<file path="src/rtl/bf_pair_feeder.sv">
// R2MDC stage input commutator: buffers the first half of each frame and pairs it with the second half.
// Optional BF_FEEDER_TWIDDLE_ROM_EN compiles in an 8-entry W_16 twiddle ROM; otherwise W is fixed at (256,0).
module bf_pair_feeder #(
   parameter  int DW    = 16,
   parameter  int LOG2N = 4,
   localparam int KW    = (LOG2N > 1) ? LOG2N - 1 : 1
) (
   input  logic          clk,
   input  logic          rst_n,
   input  logic          in_valid,
   input  logic          in_sof,
   input  logic [DW-1:0] in_re,
   input  logic [DW-1:0] in_im,
   output logic          out_valid,
   output logic          out_eof,
   output logic [DW-1:0] A_re,
   output logic [DW-1:0] A_im,
   output logic [DW-1:0] B_re,
   output logic [DW-1:0] B_im,
   output logic [DW-1:0] W_re,
   output logic [DW-1:0] W_im,
   output logic [KW-1:0] tw_idx,
   output logic          sof_err
);

   //  state  | meaning
   //  S_FILL | cnt < N/2, first-half sample written to buffer, no output
   //  S_PAIR | cnt >= N/2, buffered x[k] paired with incoming x[k+N/2]
   typedef enum logic {S_FILL, S_PAIR} state_t;

   localparam int N    = 1 << LOG2N;
   localparam int HALF = N / 2;

   state_t             r_state;
   logic [LOG2N-1:0]   r_cnt;
   logic [2*DW-1:0]    r_buf [HALF];

   logic [KW-1:0]      w_k;
   logic [LOG2N-1:0]   w_cnt_inc;
   logic               w_last;
   logic [2*DW-1:0]    w_rd;

   // The low bits of cnt are the buffer index in FILL and equal k in PAIR.
   generate
      if (LOG2N > 1) begin : g_k
         assign w_k = r_cnt[KW-1:0];
      end else begin : g_k1
         assign w_k = '0;
      end
   endgenerate

   assign w_cnt_inc = r_cnt + LOG2N'(1);
   assign w_last    = (w_k == KW'(HALF - 1));
   assign w_rd      = r_buf[w_k];

`ifdef BF_FEEDER_TWIDDLE_ROM_EN
   logic [2:0]    w_rom_addr;
   logic [DW-1:0] w_rom_re;
   logic [DW-1:0] w_rom_im;

   assign w_rom_addr = 3'(w_k) << (4 - LOG2N);

   always_comb begin
      w_rom_re = DW'(256);
      w_rom_im = '0;
      case (w_rom_addr)
         3'd0: begin w_rom_re = DW'(256);  w_rom_im = DW'(0);    end
         3'd1: begin w_rom_re = DW'(237);  w_rom_im = DW'(-98);  end
         3'd2: begin w_rom_re = DW'(181);  w_rom_im = DW'(-181); end
         3'd3: begin w_rom_re = DW'(98);   w_rom_im = DW'(-237); end
         3'd4: begin w_rom_re = DW'(0);    w_rom_im = DW'(-256); end
         3'd5: begin w_rom_re = DW'(-98);  w_rom_im = DW'(-237); end
         3'd6: begin w_rom_re = DW'(-181); w_rom_im = DW'(-181); end
         3'd7: begin w_rom_re = DW'(-237); w_rom_im = DW'(-98);  end
         default: begin w_rom_re = DW'(256); w_rom_im = '0; end
      endcase
   end
`endif

   // Buffer is never read before being rewritten, so it carries no reset.
   always_ff @(posedge clk) begin
      if (in_valid) begin
         if (in_sof)
            r_buf[0] <= {in_re, in_im};
         else if (r_state == S_FILL)
            r_buf[w_k] <= {in_re, in_im};
      end
   end

   always_ff @(posedge clk) begin
      if (!rst_n) begin
         r_state   <= S_FILL;
         r_cnt     <= '0;
         out_valid <= 1'b0;
         out_eof   <= 1'b0;
         sof_err   <= 1'b0;
         A_re      <= '0;
         A_im      <= '0;
         B_re      <= '0;
         B_im      <= '0;
         W_re      <= '0;
         W_im      <= '0;
         tw_idx    <= '0;
      end else begin
         out_valid <= 1'b0;
         out_eof   <= 1'b0;
         sof_err   <= 1'b0;
`ifndef BF_FEEDER_TWIDDLE_ROM_EN
         W_re      <= DW'(256);
         W_im      <= '0;
`endif
         if (in_valid) begin
            if (in_sof) begin
               sof_err <= (r_cnt != '0);
               r_cnt   <= LOG2N'(1);
               r_state <= (LOG2N == 1) ? S_PAIR : S_FILL;
            end else begin
               r_cnt   <= w_cnt_inc;
               r_state <= w_cnt_inc[LOG2N-1] ? S_PAIR : S_FILL;
               if (r_state == S_PAIR) begin
                  A_re      <= w_rd[2*DW-1:DW];
                  A_im      <= w_rd[DW-1:0];
                  B_re      <= in_re;
                  B_im      <= in_im;
                  tw_idx    <= w_k;
                  out_valid <= 1'b1;
                  out_eof   <= w_last;
`ifdef BF_FEEDER_TWIDDLE_ROM_EN
                  W_re      <= w_rom_re;
                  W_im      <= w_rom_im;
`endif
               end
            end
         end
      end
   end

endmodule

</file>
<file path="config.mk">
export PLATFORM = asap7
export DESIGN_NAME = bf_pair_feeder
export DESIGN_NICKNAME = d
export VERILOG_FILES = /design/src/rtl/bf_pair_feeder.sv
export SDC_FILE = /design/constraint.sdc
export NUM_CORES = 1
export LEC_CHECK = 0
export BUFFER_PORTS_ARGS = -buffer_cell BUFx2_ASAP7_75t_R
export CAP_MARGIN = 30
export CORE_MARGIN = 0.5
export CORE_UTILIZATION = 45
export CORNER = WC
export CTS_CLUSTER_SIZE = 10
export DETAILED_ROUTE_END_ITERATION = 16
export GPL_ROUTABILITY_DRIVEN = 0
export SKIP_LAST_GASP = 1
export SLEW_MARGIN = 20
export SYNTH_ARGS = -nofsm -noshare
export SYNTH_HDL_FRONTEND = slang
export SYNTH_SLANG_ARGS = --single-unit
export TNS_END_PERCENT = 10
</file>
<file path="constraint.sdc">
# times in ps, capacitances in fF
create_clock -name clk -period 690 [get_ports clk]
set_input_delay 34.5 -clock clk [delete_from_list [all_inputs] [get_ports clk]]
set_output_delay 34.5 -clock clk [all_outputs]
set_load 10 [all_outputs]
</file>
==> impl.org, run 1 <==
** Status
- The flow ran to the end, and the final reports show no timing, DRC or antenna violations.

** Place
- Summed over all nets, the half-perimeter wirelength after detailed placement is 2.40 mm.
- Port-buffer cells :: 106
- DP Area :: 215 sq um
- Placed Cells :: 1798

** GRT
- Entering global routing, the biggest net connects 71 pins.
- In the global route stage, overall resource usage came out at 9.87%.
- Via count of the first global-routing pass :: 12700
- The first global-routing pass estimated 6.68 mm of wire.
- Remaining global-route overflow :: 0

** Floorplanning
- The initial utilization of the core area, before any placement, comes to 45.6%.
- From bottom edge to top edge, the die measures 22.8 um.
- Number of cell rows :: 80
- Pin placement for this block handled 138 I/O pins.
- Area of the die :: 521 sq um
- The die is 22.8 um wide.
- The region available for standard cell placement spans 470 sq um.

** Flow run
- Max-cap check violation count :: 0

** Pwr
- In this run the power density over the cells is 4860 mW/mm^2.
- The analysis attributes to cell leakage a power of 3160 nW.
- The design draws 1.15 mW.
- IR analysis of the VDD net gives a maximum drop of 2.98 mV.

** Timing
- For the finished layout, the period the worst path requires is 582 ps.
- Clock skew :: 12.2 ps
- Summed negative setup slack over all endpoints :: 0 ps
- Slew HR :: 26.5%
- The total count of hold-check failures in the final report was 0.
- Max-slew violation count :: 0
- Number of endpoints failing setup at the final stage :: 0
- Unrepaired setup endpoints after global routing :: no
- Final worst-path cycle share :: 84.3%
- At the pin with the least slew margin, the transition time is 235 ps.
- On the final layout, the worst hold slack is 12.2 ps.
- Max Fclk :: 1720 MHz

** CTS
- The root buffer cell chosen for the clock tree is BUFx8_ASAP7_75t_R.
- CTS tree :: built
- For this design, the CTS-stage hold fixing added 87 buffers.
- In this run the deepest clock path goes through 3 buffers.
- The H-tree was split into 2 levels.
- Clock-pin slew was measured on the worst setup and hold paths at 16 ps.
- Count of cells resized by post-cts repair :: 0
- In this run, CTS created clock tree buffers numbering 39.
- Sink Count :: 331
- Clock latency on the worst-skew pair, taken at its later pin, is 129 ps.
- Post-CTS setup-driven buffer insertion count :: 0

** Routing
- DR vias/cell :: 7.23
- Remaining antenna violation count :: 0
- After the first detailed-routing iteration, the DRC count stood at 259.
- Routed via count :: 14000
- Post-route DRC :: 0
- The routed design has 4.28 mm of wire.
- Mean routed wirelength per cell :: 2.20 um
- Pre-Repair DR Iteration Count :: 4

** Final layout
- Final cell area excluding filler cells :: 236 sq um
- From synthesis to final layout, the design area changed by 10.2%.
- Final nets :: 1810
- Total of fill cells in the finished design :: 2405
- 0 antenna diodes ended up in the layout.
- After the flow finishes, the layout carries non-filler instances totaling 1943.
- In the final layout, the share of cells above drive strength 1 is 40.8%.

** Logic synthesis
- Sequential elements use 45.0% of the synthesized area.
- Area contributors post-synth :: DFFHQNx1_ASAP7_75t_R, NAND2x1_ASAP7_75t_R, OA21x2_ASAP7_75t_R, OA211x2_ASAP7_75t_R, BUFx2_ASAP7_75t_R
- Mapped Cells :: 1660
- Number of storage elements in the synthesis netlist :: 331
- Of all cell types, the one taking the most synthesized area is DFFHQNx1_ASAP7_75t_R.
- Syn Std Cell Area :: 214 sq um
- Averaged over all synthesized cells, the footprint is 0.129 sq um.
- Area share of the leading cell type in the synthesized netlist :: 45.0%
- For this run, the number of Yosys warnings is 1.
- After synthesis, the netlist uses 23 different library cells.

** Critical path
- The critical path in this run is classified as flop to flop.
- Of all nets on the critical path, the largest fanout is 61.
- Largest stage delay on the critical path :: 165 ps
- Capturing element type of the critical path :: flop
- Critical Path Slowest Stage Cell :: DFFHQNx3_ASAP7_75t_R
- Arr. time, crit path :: 696 ps
- Critical Path RT :: 804 ps
- Among cell families on the critical path, the largest total delay comes from buffers and inverters.
- The worst setup path is launched from a flop.
- List of cells traversed by the critical path :: INVx6, BUFx3, NAND2x1, OA211x2, OR4x1, AO22x2
- Together, buffers and inverters on the worst path number 2.

** Worst hold path
- Worst min-delay path category :: primary input to flop
==> power by group <==
part,total (mW),switching [mW],internal (mW)
registers,0.530,0.0239,0.505
clock network,0.483,0.176,0.306
logic,0.137,0.0587,0.0766
==> worst reg2reg max path: stages (launching register included) <==
cell,delay [ps]
DFFHQNx3_ASAP7_75t_R,165
INVx6_ASAP7_75t_R,102
BUFx3_ASAP7_75t_R,111
NAND2x1_ASAP7_75t_R,30
OA211x2_ASAP7_75t_R,60
OR4x1_ASAP7_75t_R,59
AO22x2_ASAP7_75t_R,40
==> cell usage after synthesis (all sizes together) <==
cell / instances
BUF: 185
OR3: 11
DFFHQN: 331
AND2: 5
OA21: 258
AND3: 1
OA211: 164
TIELO: 1
AO22: 32
AO21: 5
NOR2: 4
AND4: 4
INV: 206
NAND2: 420
AOI21: 1
OR4: 32
==> flip-flops by register name, summed over array words and instances (netlist names) <==
name / cells
A_re: 16
W_re: 1
B_im: 16
out_eof: 1
out_valid: 1
A_im: 16
r_buf: 256
B_re: 16
sof_err: 1
tw_idx: 3
r_state: 1
r_cnt: 3
==> layer usage <==
layer / wire, um / vias up / global-route usage [%]
M3: 1880 / 612 / 18.1
M5: 110 / 0 / 2.22
M6: 0 / 0 / 0
M7: 0 / - / 0
M4: 313 / 139 / 2.12
M1: - / 5532 / -
M2: 1980 / 7766 / 26.1
==> kinds of logic (layout without fill, tap and decap cells) <==
family / Yosys count / in the layout / share of synthesized area, %
AOI/OAI and AO/OA: 460 / 460 / 23.6
and+or+nand+nor: 477 / 477 / 19.7
DFF: 331 / 331 / 45.0
buffers and inverters: 391 / 484 / 11.7
other: 1 / 31 / 0.0204
==> final timing paths <==
path                 from      endpoint  slack, ps  depth (start not counted)
max              r_cnt[1]       A_re[2]        108                          6
max reg2reg      r_cnt[1]       A_re[2]        108                          6
min reg2reg  r_buf[7][11]  r_buf[7][11]         97                          2
min              in_im[0]       B_im[0]         12                          4
==> cell type report <==
type                            count  area [sq um]  share of cell area (%)
Clock buffer                       49          13.0                    5.50
Clock inverter                      1         0.321                   0.136
Inverter                          206          9.11                    3.86
Multi-Input combinational cell    937          92.8                    39.3
Sequential cell                   331          96.5                    40.9
Tap cell                          160          4.67                    1.97
Tie cell                           31          1.36                   0.574
Timing Repair Buffer              228          18.5                    7.82
==> through the flow <==
step                util, %  setup WS, ps
floorplan                 -           310
global placement       45.7           128
detailed placement     45.7           125
CTS                    49.9           112
global route           50.3          96.0
finish                 50.3           108
==> cells in the final DEF (no fill, tap or decap), drive strengths merged <==
cell type	netlist	layout
AND2	5	5
AND3	1	1
AND4	4	4
AO21	5	5
AO22	32	32
AOI21	1	1
BUF	185	277
CKINVDC	0	1
DFFHQN	331	331
INV	206	206
NAND2	420	420
NOR2	4	4
OA21	258	258
OA211	164	164
OR3	11	11
OR4	32	32
TIELO	1	31
Note: power is estimated with default switching activity, not from simulation.
==> inputs of run 2 (changes only) <==
--- a/config.mk
+++ b/config.mk
@@ -13,6 +13,7 @@
 export CTS_CLUSTER_SIZE = 10
 export DETAILED_ROUTE_END_ITERATION = 16
 export GPL_ROUTABILITY_DRIVEN = 0
+export PLACE_DENSITY = 0.67
 export SKIP_LAST_GASP = 1
 export SLEW_MARGIN = 20
 export SYNTH_ARGS = -nofsm -noshare
==> constraint.sdc (replaced) <==
# times in ps, capacitances in fF
create_clock -name clk -period 530 [get_ports clk]
set_input_delay 26.5 -clock clk [delete_from_list [all_inputs] [get_ports clk]]
set_output_delay 26.5 -clock clk [all_outputs]
set_load 10 [all_outputs]
==> run 2 against run 1 <==
Effect of this change: combinational power grew 31%; routed wire length shrank 4.3%; utilization shrank 0.29 points; clock power grew 28%; largest power group unchanged; cell count shrank 0.36%; critical path type unchanged; critical path depth shrank 1; non-clock buffer count shrank 6; fmax grew 21%; register-to-register slack lost 58 ps; count of clock-buffer cells in the layout shrank 3; sequential power grew 30%; worst hold slack lost 6.9 ps.
==> impl.org, run 2 (synthesis results as in run 1) <==
** Timing
- Worst setup margin :: 50.5 ps (-57.8 ps)
- The total count of hold-check failures in the final report came to 0 (unchanged).
- Post-route minimum period :: 480 ps (-102 ps)
- Number of endpoints failing setup at the final stage :: 0 (unchanged)
- Final worst-path cycle share :: 90.5% (+6.2 points)
- Max Fclk :: 2090 MHz (+21%)
- Unrepaired setup endpoints after global routing :: no
- The clock skew was 12.7 ps (+0.505 ps).
- The number of pins with negative max-slew slack in the final report is 0 (unchanged).
- Slew HR :: 27.9% (+1.4 points)
- Summed negative setup slack over all endpoints :: 0 ps (unchanged)
- Worst Tran Pin Value :: 231 ps (-4.46 ps)

** Critical path
- Logic depth of the worst register-to-register path :: 5 (-1)
- CP max FO :: 64 (+4.9%)
- Arr. time, crit path :: 582 ps (-114 ps)
- The critical path goes through BUFx3, OR3x1, BUFx6f, NAND2x1, OA21x2.
- STA classifies the critical path startpoint as a flop.
- The worst path buffer plus inverter count was 2 (unchanged).
- The required time of the critical path came to 633 ps (-172 ps).
- Largest stage delay on the critical path :: 134 ps (-31 ps)
- The critical path is of the flop to flop type.
- The critical path depth came to 5 (-1).
- The worst setup path is captured at a flop.
- Grouping stages by cell kind, the critical path spends the most delay in buffers and inverters.
- Critical Path Slowest Stage Cell :: DFFHQNx3_ASAP7_75t_R

** Place
- DP Area :: 215 sq um (+0.25%)
- Post-placement worst setup slack :: 59.9 ps (-65.3 ps)
- HPWL after detailed placement :: 2.39 mm (-0.46%)
- The quantity of I/O buffers inserted on ports came to 106 (unchanged).

** Final layout
- Leading cell type in the layout, fill and taps excluded :: NAND2x1_ASAP7_75t_R
- Total of fill cells in the finished design :: 2296 (-4.5%)
- Final cell area excluding filler cells :: 235 sq um (-0.57%)
- Register ranked first by flip-flop count :: r_buf
- Antenna fix cells :: 0 (unchanged)
- Final nets :: 1804 (-0.33%)
- The storage element area is 96.5 sq um (unchanged).
- Layout Area Growth over Synthesis :: 9.60%
- Combined area of the multi-input logic cells :: 92.8 sq um (unchanged)
- The number of flip-flops in the largest register came to 256 (unchanged).
- The fraction of layout instances using a drive strength above 1 was 40.6% (-0.23 points).
- The core utilization of the finished layout was 50.0% (-0.29 points).
- The library cells used most frequently in the layout, excluding fill and tap cells, are NAND2x1_ASAP7_75t_R, DFFHQNx1_ASAP7_75t_R, OA21x2_ASAP7_75t_R.

** GRT
- The largest net degree at the start of global routing was 69 (-2.8%).
- Remaining global-route overflow :: 0 (unchanged)
- GRT Overall Usage :: 9.37% (-0.50 points)
- The number of global-route vias before repair is 12500 (-1.2%).
- Global-route track usage on M4 :: 2.58% (+0.46 points)
- Wire length of the first global-routing pass :: 6.44 mm (-3.6%)
- The M2 track demand over resource in global routing came to 24.5% (-1.6 points).
- M2 is the most crowded layer.
- M3 Use GR :: 17.1% (-0.96 points)

** Floorplanning
- The die boundary width came to 22.8 um (unchanged).
- The die extent in y came to 22.8 um (unchanged).
- Top Ports :: 138 (unchanged)
- Placeable core area :: 470 sq um (unchanged)
- Number of cell rows :: 80 (unchanged)
- Initial core utilization :: 45.6% (unchanged)
- The area of the die was 521 sq um (unchanged).

** Routing
- The violation count after the first detailed-routing iteration is 272 (+5.0%).
- The average via count per standard cell came to 7.16 (-1.0%).
- The post-detailed-route count of antenna-violating nets was 0 (unchanged).
- Mean routed wirelength per cell :: 2.12 um (-4.0%)
- Routed via count :: 13900 (-1.4%)
- Total wirelength of the detailed-routed design :: 4.10 mm (-4.3%)
- The detailed-routing iteration count for the pre-antenna-repair pass came to 4 (unchanged).
- Post-route DRC :: 0 (unchanged)

** CTS
- Clock Pin Slew Worst Setup and Hold Paths :: 16 ps (about the same)
- Number of buffers inserted during clock tree synthesis :: 39 (unchanged)
- CTS tree :: built
- Number of H-tree levels :: 2 (unchanged)
- Clock tree synthesis selected as its root buffer the cell BUFx8_ASAP7_75t_R.
- Latest clock arrival within the worst-skew pair :: 131 ps (+2 ps)
- Clock Tree Buf Depth :: 3 (unchanged)
- The number of sinks on the clock net was 331 (unchanged).
- The post-cts resize count was 0 (unchanged).
- The number of hold buffers added after cts was 79 (-9.2%).
- Post-CTS setup-driven buffer insertion count :: 0 (unchanged)

** Flow run
- Max-cap check violation count :: 0 (unchanged)

** Status
- Result of the run :: completed

** Pwr
- The peak supply drop came to 3.64 mV (+22%).
- Static Leak :: 3120 nW (-1.3%)
- The ratio of total power to cell area is 6330 mW/mm^2 (+30%).

** Worst hold path
- Number of instances on the worst hold path :: 4 (unchanged)
- The min-delay analysis places its worst path in the category primary input to flop.
run 2: cell types whose count changed in the layout (fill, tap and decap cells not counted):
cell,delta
CKINVDCx11_ASAP7_75t_R,+2
BUFx12f_ASAP7_75t_R,-3
BUFx10_ASAP7_75t_R,-2
BUFx3_ASAP7_75t_R,-1
BUFx2_ASAP7_75t_R,-1
BUFx5_ASAP7_75t_R,+3
BUFx4f_ASAP7_75t_R,-2
BUFx16f_ASAP7_75t_R,-2
BUFx12_ASAP7_75t_R,-1
run 2: area by class of cell:
| class | instances | share of cell area [%] |
|---|---|---|
| multi-input combinational | 937 | 39.5 |
| tap | 160 | 1.99 |
| timing repair buffer | 222 | 7.27 |
| inverter | 206 | 3.88 |
| sequential | 331 | 41.1 |
| clock buffer | 46 | 5.23 |
| clock inverter | 3 | 0.459 |
| tie | 31 | 0.577 |
run 2: worst paths after layout:
path                              startpoint      endpoint  slack [ps]
worst max-delay path                r_cnt[1]  r_buf[6][10]          50
worst min-delay path                in_im[6]   r_buf[1][6]           5
worst max register to register      r_cnt[1]  r_buf[6][10]          50
worst min register to register  r_buf[7][14]  r_buf[7][14]          97
run 2: tightest hold or removal path, delay by kind of cell:
family | cells | cell delay [ps]
buffers and inverters | 3 | 88
AO/OA/AOI/OAI | 1 | 40
run 2: metrics by stage:
stage,hold WS [ps],power (mW),cells
after floorplan,10.5,0.852,1690
after global placement,72.9,0.870,1803
after detailed placement,72.5,0.872,1803
after CTS,0.102,1.49,1931
after global routing,0.419,1.53,1936
final,5.21,1.49,1936
run 2: routing by layer:
| layer | wire length, um | vias to the layer above | part of all wire [%] |
|---|---|---|---|
| M1 | - | 5519 | - |
| M2 | 1870 | 7657 | 46 |
| M5 | 99 | 0 | 2.4 |
| M4 | 301 | 122 | 7.3 |
| M3 | 1820 | 559 | 44 |
| M7 | 0 | - | 0 |
| M6 | 0 | 0 | 0 |
run 2: where the power goes:
part           internal, mW  switching, mW  total [mW]  leakage, nW
Sequential            0.657         0.0309       0.689         1040
Clock                 0.383          0.236       0.619          273
Combinational        0.0987         0.0781       0.179         1810
Total                  1.14          0.345        1.49         3120
==> inputs of run 3 (changes only) <==
--- a/config.mk
+++ b/config.mk
@@ -13,7 +13,7 @@
 export CTS_CLUSTER_SIZE = 10
 export DETAILED_ROUTE_END_ITERATION = 16
 export GPL_ROUTABILITY_DRIVEN = 0
-export PLACE_DENSITY = 0.67
+export PLACE_DENSITY = 0.77
 export SKIP_LAST_GASP = 1
 export SLEW_MARGIN = 20
 export SYNTH_ARGS = -nofsm -noshare
==> run 3 against run 2 <==
Effect of this change: worst setup slack improved by 0.42 ps; sequential share of layout area increased by 0.18 points; fmax about the same; sequential power about the same; highest routed layer unchanged.
==> impl.org, run 3 (synthesis results as in run 1) <==
** CTS
- CTS root buf :: BUFx8_ASAP7_75t_R
- Sink Count :: 331 (unchanged)
- The deepest clock path buffer count is 3 (unchanged).
- Post-CTS setup-driven buffer insertion count :: 0 (unchanged)
- Count of cells resized by post-cts repair :: 0 (unchanged)
- CTS tree :: built
- Clock Pin Slew Worst Setup and Hold Paths :: 16 ps (about the same)
- Number of hold buffers added after cts :: 72 (-8.9%)
- Number of buffers inserted during clock tree synthesis :: 39 (unchanged)
- The clock latency reported for the late side of the worst-skew pair came to 127 ps (-4 ps).
- Number of H-tree levels :: 2 (unchanged)

** Critical path
- Category of the most critical setup path :: flop to flop
- Capturing element type of the critical path :: flop
- Launching element type of the critical path :: flop
- CP max FO :: 42 (-34%)
- Arr. time, crit path :: 589 ps (+7 ps)
- Critical Path RT :: 640 ps (+8 ps)

** Status
- The flow ran to the end, and the final reports show no timing, DRC or antenna violations.

** Place
- Port-buffer cells :: 106 (unchanged)
- HPWL after detailed placement :: 2.43 mm (+1.4%)
- The post-place instance area was 216 sq um (+0.22%).

** Final layout
- The number of flip-flops in the largest register was 256 (unchanged).
- Antenna fix cells :: 0 (unchanged)
- Final cell area excluding filler cells :: 234 sq um (-0.43%)
- The fraction of layout instances using a drive strength above 1 came to 40.3% (-0.34 points).
- From synthesis to final layout, the design area changed by 9.13%.
- Leading cell type in the layout, fill and taps excluded :: NAND2x1_ASAP7_75t_R
- Final nets :: 1795 (-0.50%)
- More flip-flops sit in one register than any other, and that register is r_buf.
- Leading cell types in the layout, fill and taps excluded :: NAND2x1_ASAP7_75t_R, DFFHQNx1_ASAP7_75t_R, OA21x2_ASAP7_75t_R
- The number of filler instances in the final layout came to 2241 (-2.4%).

** Routing
- DR WL M4 :: 352 um (+17%)
- Routed length on M2 :: 1.72 mm (-8.1%)
- M3 WL post-DR :: 1.91 mm (+4.9%)
- Mean routed wirelength per cell :: 2.13 um (+0.74%)
- DR vias/cell :: 7.27 (+1.5%)
- The detailed-routing iteration count for the pre-antenna-repair pass was 4 (unchanged).
- The post-detailed-route DRC marker count was 0 (unchanged).
- Routed via count :: 14000 (+1.0%)
- The post-detailed-route count of antenna-violating nets came to 0 (unchanged).
- Total wirelength of the detailed-routed design :: 4.11 mm (+0.22%)
- Initial detailed-routing violation count :: 266 (-2.2%)

** GRT
- Via count of the first global-routing pass :: 12900 (+3.1%)
- The largest net degree at the start of global routing was 65 (-5.8%).
- Wire length of the first global-routing pass :: 6.52 mm (+1.2%)
- Remaining global-route overflow :: 0 (unchanged)
- GRT Overall Usage :: 9.41% (+0.042 points)

** Timing
- Clock skew :: 11.6 ps (-1.08 ps)
- The slew at the pin closest to its max-slew limit came to 234 ps (+3.34 ps).
- The minimum clock period was 479 ps (-0.419 ps).
- The total count of hold-check failures in the final report came to 0 (unchanged).
- Unrepaired setup endpoints after global routing :: no
- The final clock period utilization by the worst path came to 90.4% (about the same).
- Max-slew violation count :: 0 (unchanged)
- The total setup violations reported at the end of the flow is 0 (unchanged).
- The worst slew margin relative to its limit is 26.9% (-1.0 points).
- The total negative slack for setup checks came to 0 ps (unchanged).
- The fmax is 2090 MHz (about the same).

** Floorplanning
- The number of top-level design ports was 138 (unchanged).
- Placeable core area :: 470 sq um (unchanged)
- Horizontal die dimension :: 22.8 um (unchanged)
- Die span in y :: 22.8 um (unchanged)
- The effective utilization at floorplan came to 45.6% (unchanged).
- The number of standard-cell rows in the floorplan came to 80 (unchanged).
- The area of the die came to 521 sq um (unchanged).

** Flow run
- Max-cap check violation count :: 0 (unchanged)

** Worst hold path
- The path class of the tightest hold or removal check is primary input to flop.

** Pwr
- The peak supply drop was 2.71 mV (-25%).
- PwrDens :: 6290 mW/mm^2 (-0.63%)
- Static Leak :: 3120 nW (-0.10%)
- The sum of internal, switching and leakage power was 1.47 mW (-1.1%).
-- run 3: changes by cell type in the layout (fill, tap and decap cells not counted), sizes merged --
cell	change
BUF	-9
CKINVDC	-2
INV	+1
-- run 3: area by class of cell --
| class | instances | area (sq um) | area share [%] |
|---|---|---|---|
| multi-input cells | 937 | 92.8 | 39.7 |
| clock buffers | 46 | 12.3 | 5.25 |
| tie cells | 31 | 1.36 | 0.580 |
| inverters | 206 | 9.11 | 3.90 |
| clock inverters | 2 | 0.467 | 0.199 |
| well taps | 160 | 4.67 | 1.99 |
| flip-flops and latches | 331 | 96.5 | 41.3 |
| repair buffers | 213 | 16.7 | 7.12 |
-- run 3: worst paths after layout --
path         depth (start not counted)  slack [ps]         start            to
max                                  6          51      r_cnt[1]       A_re[5]
min                                  4           8      in_im[4]   r_buf[6][4]
max reg2reg                          6          51      r_cnt[1]       A_re[5]
min reg2reg                          2          98  r_buf[7][11]  r_buf[7][11]
-- run 3: layer usage --
layer	share of wire [%]	up-vias	global-route usage, %
M7	0	-	0
M6	0	0	0
M5	2.9	0	2.11
M4	8.6	139	1.93
M3	47	712	18.3
M2	42	7646	23.7
M1	-	5500	-
-- run 3: worst max-delay path, stage by stage (launching register included) --
cell and delay (ps):
DFFHQNx3_ASAP7_75t_R 129, INVx6_ASAP7_75t_R 64, BUFx6f_ASAP7_75t_R 70, NAND2x1_ASAP7_75t_R 18
OA211x2_ASAP7_75t_R 57, OR4x1_ASAP7_75t_R 59, AO22x1_ASAP7_75t_R 43
-- run 3: where the power goes --
group	leakage (nW)	switching, mW	internal (mW)
clock network	268	0.226	0.379
registers	1040	0.0310	0.657
logic	1810	0.0771	0.0978
-- run 3: stage by stage --
step           instances  worst slack (ps)  hold WS, ps  util, %
3_3_place_gp        1806              77.7         77.8     45.9
6_report            1926              50.9         7.54     49.8
4_1_cts             1926              63.0         4.64     49.8
3_5_place_dp        1806              74.4         74.2     45.9
2_1_floorplan       1690               150         10.5        -
5_1_grt             1926              42.0         3.77     49.8
